--- src/rtl/approx_mult_pipe.sv ---
// Three-stage split-operand multiplier; exact or low-term-dropped product with the dropped term as err.
// Latency 3 cycles; a stalled output freezes every stage and in_ready falls.
module approx_mult_pipe #(
    parameter int WIDTH = 6,
    parameter int CNT_W = 16
) (
    input  logic                 clk,
    input  logic                 rst_n,
    input  logic                 in_valid,
    output logic                 in_ready,
    input  logic [WIDTH-1:0]     a,
    input  logic [WIDTH-1:0]     b,
    input  logic                 mode,
    output logic                 out_valid,
    input  logic                 out_ready,
    output logic [2*WIDTH-1:0]   c,
    output logic [WIDTH-1:0]     err,
    input  logic                 clr_cnt,
    output logic [CNT_W-1:0]     approx_cnt
);
    localparam int H  = WIDTH / 2;
    localparam int PW = 2 * H;
    localparam int MW = 2 * H + 1;
    localparam int OW = 2 * WIDTH;

    logic [PW-1:0] ah_x, al_x, bh_x, bl_x;
    logic          advance;

    logic          v1, m1;
    logic [PW-1:0] hh1, hl1, lh1, ll1;

    logic          v2, m2;
    logic [PW-1:0] hh2, ll2;
    logic [MW-1:0] mid2;

    logic          v3, m3;
    logic [OW-1:0] c_q;
    logic [WIDTH-1:0] err_q;
    logic [CNT_W-1:0] cnt;

    logic [OW-1:0] hh_term, mid_term, ll_term;

    assign ah_x = {{H{1'b0}}, a[WIDTH-1:H]};
    assign al_x = {{H{1'b0}}, a[H-1:0]};
    assign bh_x = {{H{1'b0}}, b[WIDTH-1:H]};
    assign bl_x = {{H{1'b0}}, b[H-1:0]};

    // The whole pipe moves as one; only a held result blocks it.
    assign advance  = !(v3 && !out_ready);
    assign in_ready = advance;

    assign hh_term  = {hh2, {PW{1'b0}}};
    assign mid_term = {{(OW-MW-H){1'b0}}, mid2, {H{1'b0}}};
    assign ll_term  = m2 ? {OW{1'b0}} : {{(OW-PW){1'b0}}, ll2};

    always_ff @(posedge clk or negedge rst_n) begin
        if (!rst_n) begin
            v1    <= 1'b0;
            m1    <= 1'b0;
            hh1   <= '0;
            hl1   <= '0;
            lh1   <= '0;
            ll1   <= '0;
            v2    <= 1'b0;
            m2    <= 1'b0;
            hh2   <= '0;
            ll2   <= '0;
            mid2  <= '0;
            v3    <= 1'b0;
            m3    <= 1'b0;
            c_q   <= '0;
            err_q <= '0;
        end else if (advance) begin
            v1    <= in_valid;
            m1    <= mode;
            hh1   <= ah_x * bh_x;
            hl1   <= ah_x * bl_x;
            lh1   <= al_x * bh_x;
            ll1   <= al_x * bl_x;
            v2    <= v1;
            m2    <= m1;
            hh2   <= hh1;
            ll2   <= ll1;
            mid2  <= {1'b0, hl1} + {1'b0, lh1};
            v3    <= v2;
            m3    <= m2;
            c_q   <= hh_term + mid_term + ll_term;
            err_q <= ll2;
        end
    end

    // Clear beats a coincident increment; the count sticks at all-ones.
    always_ff @(posedge clk or negedge rst_n) begin
        if (!rst_n) begin
            cnt <= '0;
        end else if (clr_cnt) begin
            cnt <= '0;
        end else if (v3 && out_ready && m3 && (cnt != {CNT_W{1'b1}})) begin
            cnt <= cnt + {{(CNT_W-1){1'b0}}, 1'b1};
        end
    end

    assign out_valid  = v3;
    assign c          = c_q;
    assign err        = err_q;
    assign approx_cnt = cnt;
endmodule

--- config.mk ---
export PLATFORM = asap7
export DESIGN_NAME = approx_mult_pipe
export DESIGN_NICKNAME = d
export VERILOG_FILES = /design/src/rtl/approx_mult_pipe.sv
export SDC_FILE = /design/constraint.sdc
export NUM_CORES = 1
export LEC_CHECK = 0
export BUFFER_PORTS_ARGS = -buffer_cell BUFx2_ASAP7_75t_R
export CAP_MARGIN = 40
export CORE_MARGIN = 1
export CORE_UTILIZATION = 35
export CORNER = BC
export DETAILED_ROUTE_END_ITERATION = 7
export GPL_TIMING_DRIVEN = 0
export SYNTH_ARGS = -nofsm -noshare
export SYNTH_HDL_FRONTEND = slang
export SYNTH_SLANG_ARGS = --single-unit
--- constraint.sdc ---
# times in ps, capacitances in fF
create_clock -name clk -period 320 [get_ports clk]
set_clock_uncertainty 20 [all_clocks]
set_input_delay 64 -clock clk [delete_from_list [all_inputs] [get_ports clk]]
set_output_delay 64 -clock clk [all_outputs]
set_load 2 [all_outputs]
==> reports/qor_table.md, run 1 <==
| Stage | Quantity | Reported |
| --- | --- | --- |
| worst setup path | Slack of the worst reg-to-reg path | 35 ps |
| power and ir drop | Part of the total power dissipated in the clock network | 15.5% |
| worst setup path | Capturing element type of the critical path | primary output |
| synth | Proportion of register bits with asynchronous set or reset after synthesis | 100.0% |
| die | Number of primary I/O pins | 54 |
| drt | Detailed-router iteration count before antenna repair | 3 |
| clocking | Buffer type at the clock tree root | BUFx4_ASAP7_75t_R |
| timing | Headroom to the max-slew limit | 72.34% |
| worst setup path | Endpoint of the most critical register-to-register path | c[9] |
| layout | Diode count | 0 |
| synth | Synthesized area | 74.97 um2 |
| die | Effective utilization at floorplan | 35.93% |
| synth | Post-synthesis register bit count | 83 |
| synth | Post-synthesis instance total | 540 |
| power and ir drop | Total power per unit cell area | 17430 nW/um2 |
| place | Weighted congestion reported at the end of routability-driven placement | 0.5469 |
| drt | Final ANT Viol Nets | 0 |
| clocking | Post-CTS setup repair buffer count | 0 |
| timing | Endpoints failing hold | 0 |
| layout | Post-layout instance area | 87.58 um2 |
| worst setup path | Reg2reg start | m2 |
| drt | Detail-routed net length per standard cell | 1.822 um |
| worst setup path | Worst setup SP type | flip-flop |
| timing | Final Max Slew Viols | 0 |
| layout | Area growth from synthesis to final layout | 16.82% |
| timing | Final critical path time including I/O delays and setup | 304.1 ps |
| clocking | Clock slew seen by the registers of the worst setup and hold paths | 23 ps |
| layout | Layout Utilization | 41.98% |
| power and ir drop | Fraction of power spent switching nets | 38.48% |
| drt | Via density | 6.464 |
| power and ir drop | Power, Total | 1.526 mW |
| power and ir drop | Combinational cell fraction of total power | 47.4% |
| clocking | Post-CTS Hold Fix Bufs | 0 |
| hold path | Class of the tightest hold or removal check | input pin to asynchronous set/reset pin |
| layout | Number of nets at the end of the flow | 710 |
| place | I/O Buffers | 51 |
| global route | GRT Total Usage | 6.527% |
| die | Die Span Y | 16.64 um |
| die | FP Rows | 53 |
| timing | Slew of the pin with the lowest slew margin | 88.50 ps |
| worst setup path | Arrival time reported for the critical path endpoint | 220 ps |
| drt | Total DRC errors in the routed layout | 0 |
| timing | RSZ-0062 raised after global routing | no |
| die | Core Box Area | 208.6 um2 |
| timing | Number of setup violations in the final report | 0 |
| global route | Largest net degree at the start of global routing | 34 |
| layout | Top library cells by usage in the layout, fill and taps aside | DFFASRHQNx1_ASAP7_75t_R (83), TIEHIx1_ASAP7_75t_R (83), BUFx2_ASAP7_75t_R (82) |
| power and ir drop | Share of power burned in registers | 37.1% |
| drt | Drt initial violations | 97 |
| place | Post-DP Area | 86.01 um2 |
| clocking | Total clock sinks | 83 |
| job | Maximum capacitance violations | 0 |
| die | Chip width | 16.64 um |
| global route | Via count of the first global-routing pass | 4706 |
| worst setup path | Worst Reg-to-Reg Cells | 9 |
| timing | Final Cycle Share | 95.02% |
| synth | Yosys warning total | 1 |
| worst setup path | Highest fanout seen on the critical path | 19 |
| synth | Yosys cell types | 36 |
| worst setup path | Endpoint required time on the critical path | 236 ps |
| place | HPWL after DPL | 1.114 mm |
| clocking | Maximum buffer depth of the clock tree | 2 |
| outcome | Outcome | finished, final reports clean |
| drt | Via count | 5145 |
| clocking | Clock insertion delay at the later pin of the skew report | 49 ps |
| synth | Average cell area after synthesis | 0.1388 um2 |
| synth | Most used flip-flop cell after synthesis | DFFASRHQNx1_ASAP7_75t_R |
| clocking | Clock buffers created by TritonCTS | 9 |
| global route | First-pass GRT wire length | 2.383 mm |
| clocking | Clock tree from TritonCTS | done |
| drt | Overall routed net length | 1.450 mm |
| synth | Share of the yosys chip area belonging to registers | 41.97% |
| power and ir drop | Worst supply voltage drop on vdd | 3.684 mV |
| power and ir drop | Static leakage | 44.06 nW |
| worst setup path | Kind of critical path | flip-flop to primary output |
| clocking | Number of levels in the clock H-tree | 3 |
| timing | Setup TNS | 0 ps |
| global route | Global-route congestion overflow total | 0 |
| timing | Highest Clock Rate | 3289 MHz |
| power and ir drop | Internal power component | 0.9390 mW |
| layout | Ratio of cells with drive above 1 in the final layout | 32.61% |
| die | Die area | 276.7 um2 |
| power and ir drop | Net switching power | 0.5873 mW |
## per-layer routing
layer / wire length, um / global-route usage, % / vias up
M2: 582 / 15.18 / 2903
M7: 0 / 0 / -
M6: 0 / 0 / 0
M4: 99 / 1.471 / 41
M5: 45 / 1.929 / 0
M1: - / - / 1976
M3: 723 / 13.26 / 225
## synth_stat cells (12+ instances only)
master	instances	area share [%]
DFFASRHQNx1_ASAP7_75t_R	83	42
INVx1_ASAP7_75t_R	67	3.9
NAND2x1_ASAP7_75t_R	51	6.0
AO21x1_ASAP7_75t_R	43	5.0
AND2x2_ASAP7_75t_R	34	4.0
BUFx2_ASAP7_75t_R	32	3.1
AND3x1_ASAP7_75t_R	27	3.2
NOR2x1_ASAP7_75t_R	26	3.0
OA21x2_ASAP7_75t_R	26	3.5
XNOR2x2_ASAP7_75t_R	23	4.9
OAI21x1_ASAP7_75t_R	13	2.0
OR3x1_ASAP7_75t_R	13	1.5
AOI21x1_ASAP7_75t_R	12	1.9
## how the worst max path moves through the flow
stage / from / end / slack, ps / depth (start not counted)
detailed placement: out_ready / in_ready / 0.01 / 7
global placement: out_ready / in_ready / 0.6 / 7
CTS: out_valid / in_ready / 6 / 5
floorplan: m2 / c[9] / 54 / 9
global route: out_valid / in_ready / 5 / 5
finish: out_valid / in_ready / 16 / 5
## through the flow
stage / cells / hold WS (ps) / setup slack [ps]
floorplan: 622 / 15.57 / 53.90
global placement: 779 / 17.23 / 0.6051
detailed placement: 781 / 17.23 / 0.01477
CTS: 796 / 3.484 / 6.169
global route: 796 / 1.455 / 4.564
finish: 796 / 2.300 / 15.94
## cell families after synthesis
family	Yosys count	share of synthesized area [%]
and+or+nand+nor	186	22.50
DFF	83	41.97
buffers and inverters	101	7.371
adders and majority gates	14	3.131
other	1	0.05834
AOI/OAI and AO/OA	121	17.66
xor gates and xnor gates	34	7.312
## timing repair
item | CTS | global route
endpoints found under the setup margin | 1 | 1
hold endpoints to repair | 0 | 0
cloned | 0 | 0
gates resized for setup | 1 | 1
## power groups by stage
stage               combinational [mW]  sequential, mW  clock, mW
floorplan                        0.607           0.565          0
finish                           0.724           0.566      0.237
global placement                 0.717           0.577          0
CTS                              0.728           0.567      0.242
detailed placement               0.727           0.577          0
global route                     0.757           0.574      0.254
## flip-flops by register name, summed over array words and instances, names as in the netlist
register,cells
approx_cnt,16
c,12
err,6
hh1,6
hh2,6
hl1,6
lh1,6
ll1,6
ll2,6
m1,1
m2,1
m3,1
mid2,7
out_valid,1
v1,1
v2,1
## final cells by class
type	count	area (um2)
Timing Repair Buffer	53	4.359
Multi-Input combinational cell	355	37.94
Buffer	33	2.566
Tie cell	83	3.630
Tap cell	106	3.091
Clock inverter	5	0.4374
Clock buffer	11	1.166
Sequential cell	83	31.46
Inverter	67	2.931
Fill cell	1046	121.1
## worst max-delay path: stages (launching register included)
cell and delay, ps:
DFFASRHQNx1_ASAP7_75t_R 50, NOR2x1_ASAP7_75t_R 19, INVx1_ASAP7_75t_R 17, BUFx2_ASAP7_75t_R 27, BUFx4f_ASAP7_75t_R 32, BUFx2_ASAP7_75t_R 22
No activity file was read; power rests on OpenSTA's default activity.
==> run 2, diff against run 1 <==
--- a/config.mk
+++ b/config.mk
@@ -10,6 +10,7 @@
 export CORE_MARGIN = 1
 export CORE_UTILIZATION = 35
 export CORNER = BC
+export CTS_BUF_LIST = BUFx8_ASAP7_75t_R
 export DETAILED_ROUTE_END_ITERATION = 7
 export GPL_TIMING_DRIVEN = 0
 export SYNTH_ARGS = -nofsm -noshare
==> reports/qor_table.md, run 2 (synthesized netlist as in run 1, its figures left out) <==
| Stage | Quantity | Reported | Change |
| --- | --- | --- | --- |
| outcome | Outcome | finished, final reports clean |  |
| worst setup path | Largest stage delay, worst path | 48 ps | -2 ps |
| worst setup path | CP max stage cell | DFFASRHQNx1_ASAP7_75t_R |  |
| worst setup path | Ordered list of cells on the worst path | NOR2x1 -> INVx1 -> BUFx2 -> BUFx3 -> BUFx2 |  |
| layout | Ratio of cells with drive above 1 in the final layout | 32.46% | -0.14 points |
| power and ir drop | Share of power burned in registers | 35.7% | -1.4 points |
| place | Weighted congestion reported at the end of routability-driven placement | 0.5469 | unchanged |
| layout | Top library cells by usage in the layout, fill and taps aside | DFFASRHQNx1_ASAP7_75t_R (83), TIEHIx1_ASAP7_75t_R (83), BUFx2_ASAP7_75t_R (81) |  |
| layout | Number of cells in the finished layout apart from fillers | 796 | unchanged |
| timing | Final Max Slew Viols | 0 | unchanged |
| worst setup path | Cell type group with the largest total delay on the critical path | buffers and inverters |  |
| power and ir drop | Internal power component | 0.9973 mW | +6.2% |
| global route | Largest net degree at the start of global routing | 34 | unchanged |
| clocking | Total clock sinks | 83 | unchanged |
| global route | GRT Total Usage | 6.530% | about the same |
| timing | Final Cycle Share | 94.28% | -0.74 points |
| place | HPWL after DPL | 1.114 mm | unchanged |
| timing | Endpoints failing hold | 0 | unchanged |
| drt | Drt initial violations | 81 | -16% |
| die | Die Span Y | 16.64 um | unchanged |
| power and ir drop | Worst supply voltage drop on vdd | 4.873 mV | +32% |
| die | Core Box Area | 208.6 um2 | unchanged |
| drt | Overall routed net length | 1.456 mm | +0.41% |
| place | I/O Buffers | 51 | unchanged |
| worst setup path | Most used cell along the critical path | BUFx2_ASAP7_75t_R |  |
| timing | RSZ-0062 raised after global routing | no |  |
| global route | Via count of the first global-routing pass | 4723 | +0.36% |
| timing | Final critical path time including I/O delays and setup | 301.7 ps | -2.361 ps |
| layout | Diode count | 0 | unchanged |
| worst setup path | Capturing element type of the critical path | primary output |  |
| drt | Final ANT Viol Nets | 0 | unchanged |
| timing | Setup TNS | 0 ps | unchanged |
| drt | Total DRC errors in the routed layout | 0 | unchanged |
| power and ir drop | Part of the total power dissipated in the clock network | 18.8% | +3.3 points |
| power and ir drop | Static leakage | 44.69 nW | +1.4% |
| global route | Global-route congestion overflow total | 0 | unchanged |
| worst setup path | Kind of critical path | flip-flop to primary output |  |
| worst setup path | Worst setup SP type | flip-flop |  |
| drt | Via density | 6.492 | +0.45% |
| clocking | Clock insertion delay at the later pin of the skew report | 43 ps | -7 ps |
| worst setup path | Highest fanout seen on the critical path | 19 | unchanged |
| place | Number of cells after detailed placement | 781 | unchanged |
| timing | Slew of the pin with the lowest slew margin | 89.44 ps | +0.9368 ps |
| timing | Worst path setup slack after routing | 18.30 ps | +2.361 ps |
| drt | Detailed-router iteration count before antenna repair | 3 | unchanged |
| drt | Via count | 5168 | +0.45% |
| die | Chip width | 16.64 um | unchanged |
| worst setup path | Endpoint required time on the critical path | 236 ps | about the same |
| timing | Number of setup violations in the final report | 0 | unchanged |
| hold path | Class of the tightest hold or removal check | input pin to asynchronous set/reset pin |  |
| clocking | Post-CTS setup repair buffer count | 0 | unchanged |
| die | Die area | 276.7 um2 | unchanged |
| place | Post-place setup slack | 0.01477 ps | unchanged |
| job | Maximum capacitance violations | 0 | unchanged |
| power and ir drop | Net switching power | 0.5930 mW | +0.97% |
| layout | Number of nets at the end of the flow | 710 | unchanged |
| die | Effective utilization at floorplan | 35.93% | unchanged |
| layout | Area growth from synthesis to final layout | 17.62% |  |
| die | Number of primary I/O pins | 54 | unchanged |
| clocking | Clock buffers created by TritonCTS | 9 | unchanged |
| power and ir drop | Fraction of power spent switching nets | 37.29% | -1.2 points |
| clocking | Number of levels in the clock H-tree | 3 | unchanged |
| global route | First-pass GRT wire length | 2.384 mm | about the same |
| power and ir drop | Total power per unit cell area | 18040 nW/um2 | +3.5% |
| drt | Detail-routed net length per standard cell | 1.829 um | +0.41% |
| power and ir drop | Combinational cell fraction of total power | 45.5% | -1.9 points |
| layout | Max FFs per register | 16 | unchanged |
| worst setup path | CP Buf/Inv Count | 4 | unchanged |
| worst setup path | Arrival time reported for the critical path endpoint | 218 ps | -2 ps |
| die | FP Rows | 53 | unchanged |
| clocking | Clock slew seen by the registers of the worst setup and hold paths | 15 ps | -8 ps |
| timing | Headroom to the max-slew limit | 72.05% | -0.29 points |
| clocking | Clock tree from TritonCTS | done |  |
| clocking | Maximum buffer depth of the clock tree | 2 | unchanged |
| timing | Highest Clock Rate | 3315 MHz | +0.78% |
| timing | Post-route worst hold slack | 10.70 ps | +8.398 ps |
| clocking | Buffer type at the clock tree root | BUFx8_ASAP7_75t_R |  |
run 2: timing repair:
action                     in CTS  in global routing
hold buffers                    0                  0
resized for setup               0                  1
setup endpoints to repair       1                  1
run 2: final timing paths:
path,depth (start not counted),endpoint,startpoint,slack (ps)
max,5,in_ready,out_valid,18
min,1,hh1[4],rst_n,11
max reg2reg,9,c[9],m2,34
min reg2reg,1,out_valid,v2,16
max in group asynchronous,2,approx_cnt[14],rst_n,205
min in group clk,2,approx_cnt[15],clr_cnt,14
run 2: final cells by class:
class                      instances  area, um2
buffer                            33      2.537
inverter                          67      2.931
tie                               83      3.630
clock inverter                     6     0.4811
clock buffer                      10      1.750
fill                            1051      120.5
sequential                        83      31.46
multi-input combinational        355      37.94
timing repair buffer              53      4.359
tap                              106      3.091
run 2: power groups by stage:
stage | clock network [mW] | logic (mW) | registers [mW]
after floorplan | 0 | 0.607 | 0.565
after CTS | 0.304 | 0.727 | 0.570
after detailed placement | 0 | 0.727 | 0.577
after global placement | 0 | 0.717 | 0.577
final | 0.299 | 0.723 | 0.568
after global routing | 0.316 | 0.757 | 0.576
run 2: worst reg2reg max path: cells and delay by family, from the launching register on:
family	cells	stage delay [ps]
flops	1	39
compound gates	2	41
buf+inv	2	51
fa+ha+maj	2	58
simple gates	3	73
run 2: stage by stage:
step           power (mW)  area (um2)  util [%]
2_1_floorplan       1.172       78.56         -
3_3_place_gp        1.293       85.37     40.92
3_5_place_dp        1.304       86.01     41.22
4_1_cts             1.601       88.17     42.26
5_1_grt             1.648       88.18     42.26
6_report            1.590       88.18     42.26
run 2: per-layer routing:
layer,vias up,wire [um],track usage [%],share of wire (%)
M1,1975,-,-,-
M2,2927,585,15.19,40
M3,229,725,13.22,50
M4,37,99,1.387,6.8
M5,0,45,2.060,3.1
M6,0,0,0,0
M7,-,0,0,0
==> run 3, diff against run 2 <==
--- a/config.mk
+++ b/config.mk
@@ -10,9 +10,11 @@
 export CORE_MARGIN = 1
 export CORE_UTILIZATION = 35
 export CORNER = BC
-export CTS_BUF_LIST = BUFx8_ASAP7_75t_R
+export CTS_BUF_LIST = BUFx4_ASAP7_75t_R
 export DETAILED_ROUTE_END_ITERATION = 7
 export GPL_TIMING_DRIVEN = 0
+export PLACE_DENSITY = 0.62
+export REMOVE_ABC_BUFFERS = 1
 export SYNTH_ARGS = -nofsm -noshare
 export SYNTH_HDL_FRONTEND = slang
 export SYNTH_SLANG_ARGS = --single-unit
==> reports/qor_table.md, run 3 (synthesized netlist as in run 1, its figures left out) <==
| Stage | Quantity | Reported | Change |
| --- | --- | --- | --- |
| worst setup path | Capturing element type of the critical path | flip-flop |  |
| drt | Highest metal layer with signal wires | M5 |  |
| die | Die area | 276.7 um2 | unchanged |
| timing | Slew of the pin with the lowest slew margin | 97.66 ps | +8.221 ps |
| place | HPWL after DPL | 931.9 um | -16% |
| layout | Diode count | 0 | unchanged |
| die | Number of primary I/O pins | 54 | unchanged |
| drt | Detailed-routed wire length on M3 | 632 um | -13% |
| layout | Number of nets at the end of the flow | 686 | -3.4% |
| global route | Largest net degree at the start of global routing | 81 | +140% |
| drt | Overall routed net length | 1.276 mm | -12% |
| worst setup path | Arrival time reported for the critical path endpoint | 322 ps | +104 ps |
| clocking | Clock buffers created by TritonCTS | 9 | unchanged |
| drt | Via density | 6.358 | -2.1% |
| drt | Total DRC errors in the routed layout | 0 | unchanged |
| drt | Drt initial violations | 89 | +9.9% |
| clocking | Total clock sinks | 83 | unchanged |
| layout | Top library cells by usage in the layout, fill and taps aside | DFFASRHQNx1_ASAP7_75t_R (83), TIEHIx1_ASAP7_75t_R (83), INVx1_ASAP7_75t_R (66) |  |
| timing | Final Max Slew Viols | 0 | unchanged |
| timing | Setup TNS | 0 ps | unchanged |
| place | Weighted congestion reported at the end of routability-driven placement | 0.5188 | -5.1% |
| drt | WL M2 | 527 um | -9.9% |
| timing | Final Cycle Share | 92.81% | -1.5 points |
| timing | Headroom to the max-slew limit | 69.48% | -2.6 points |
| worst setup path | Endpoint required time on the critical path | 345 ps | +109 ps |
| worst setup path | Kind of critical path | flip-flop to flip-flop |  |
| global route | GRT Total Usage | 5.744% | -0.79 points |
| power and ir drop | Total power per unit cell area | 17330 nW/um2 | -3.9% |
| global route | First-pass GRT wire length | 2.146 mm | -10% |
| layout | Area growth from synthesis to final layout | 15.62% |  |
| clocking | Maximum buffer depth of the clock tree | 2 | unchanged |
| clocking | Clock slew seen by the registers of the worst setup and hold paths | 21 ps | +6 ps |
| job | Maximum capacitance violations | 0 | unchanged |
| timing | Final critical path time including I/O delays and setup | 297.0 ps | -4.709 ps |
| timing | Highest Clock Rate | 3367 MHz | +1.6% |
| die | Effective utilization at floorplan | 35.93% | unchanged |
| outcome | Outcome | finished, final reports clean |  |
| clocking | Buffer type at the clock tree root | BUFx4_ASAP7_75t_R |  |
| place | I/O Buffers | 53 | +3.9% |
| die | FP Rows | 53 | unchanged |
| global route | Via count of the first global-routing pass | 4659 | -1.4% |
| drt | Final ANT Viol Nets | 0 | unchanged |
| drt | M4 Routed Length | 76 um | -23% |
| clocking | Clock tree from TritonCTS | done |  |
| clocking | Clock insertion delay at the later pin of the skew report | 49 ps | +6 ps |
| timing | Number of setup violations in the final report | 0 | unchanged |
| layout | Ratio of cells with drive above 1 in the final layout | 30.48% | -2.0 points |
| worst setup path | Worst setup SP type | flip-flop |  |
| die | Chip width | 16.64 um | unchanged |
| drt | Via count | 4908 | -5.0% |
| die | Die Span Y | 16.64 um | unchanged |
| layout | Max FFs per register | 16 | unchanged |
| die | Core Box Area | 208.6 um2 | unchanged |
| power and ir drop | Worst supply voltage drop on vdd | 4.195 mV | -14% |
| power and ir drop | Static leakage | 43.59 nW | -2.5% |
| drt | Detail-routed net length per standard cell | 1.653 um | -9.6% |
| hold path | Class of the tightest hold or removal check | input pin to flip-flop |  |
| worst setup path | Highest fanout seen on the critical path | 8 | -11 |
| drt | Detailed-router iteration count before antenna repair | 3 | unchanged |
| timing | RSZ-0062 raised after global routing | no |  |
| clocking | Number of levels in the clock H-tree | 3 | unchanged |
| power and ir drop | Power, Total | 1.503 mW | -5.5% |
| global route | Global-route congestion overflow total | 0 | unchanged |
| timing | Endpoints failing hold | 0 | unchanged |
[run 3: area by class of cell]
cell class                      instances  area [um2]
Multi-Input combinational cell        355       38.00
Fill cell                            1083       122.0
Tie cell                               83       3.630
Inverter                               67       2.960
Tap cell                              106       3.091
Clock buffer                            9      0.9185
Timing Repair Buffer                   62       5.803
Clock inverter                          7      0.8165
Sequential cell                        83       31.46
[run 3: worst max-delay path, cell delays in order (launching register included)]
cell and delay [ps]:
DFFASRHQNx1_ASAP7_75t_R 67, INVx1_ASAP7_75t_R 33, OR3x1_ASAP7_75t_R 35, FAx1_ASAP7_75t_R 35, AOI22x1_ASAP7_75t_R 18, OA31x2_ASAP7_75t_R 23
MAJx2_ASAP7_75t_R 23, OR4x1_ASAP7_75t_R 27, AND3x1_ASAP7_75t_R 12
[run 3: routing by layer]
metal / vias to the layer above / global-route usage [%]
M4: 34 / 1.289
M6: 0 / 0
M7: - / 0
M3: 174 / 11.21
M5: 0 / 2.190
M2: 2773 / 13.47
M1: 1927 / -
[run 3: what timing repair did]
action,4_1_cts,5_1_grt
hold endpoints to repair,1,1
cloned,0,1
setup buffers,1,0
endpoints found under the setup margin,1,1
hold buffers,1,1
resized for setup,1,4
pin swaps,1,0
[run 3: through the flow]
step / cell area, um2 / worst slack [ps] / utilization, % / hold WS, ps / std cells
5_1_grt: 86.68 / 13.64 / 41.54 / 2.190 / 772
6_report: 86.68 / 23.01 / 41.54 / 5.329 / 772
2_1_floorplan: 75.96 / -256.2 / - / 15.57 / 588
4_1_cts: 86.34 / 10.12 / 41.38 / 0.6564 / 770
3_5_place_dp: 84.71 / -29.83 / 40.60 / 17.03 / 753
3_3_place_gp: 82.92 / -394.3 / 39.74 / 16.21 / 747
[run 3: power breakdown]
group	leakage, nW	internal (mW)	switching [mW]
Sequential	9.28	0.465	0.111
Combinational	33.2	0.376	0.319
Clock	1.14	0.0814	0.150
Total	43.6	0.922	0.580
[run 3: path summary, 6_finish.rpt]
kind	startpoint	to	slack (ps)	cells past startpoint
setup / recovery	m2	c[9]	23	8
hold / removal	in_valid	v1	5	2
setup reg to reg	m2	c[9]	23	8
hold reg to reg	v2	out_valid	15	1
max in group asynchronous	rst_n	ll1[3]	188	4
min in group asynchronous	rst_n	c[10]	13	2
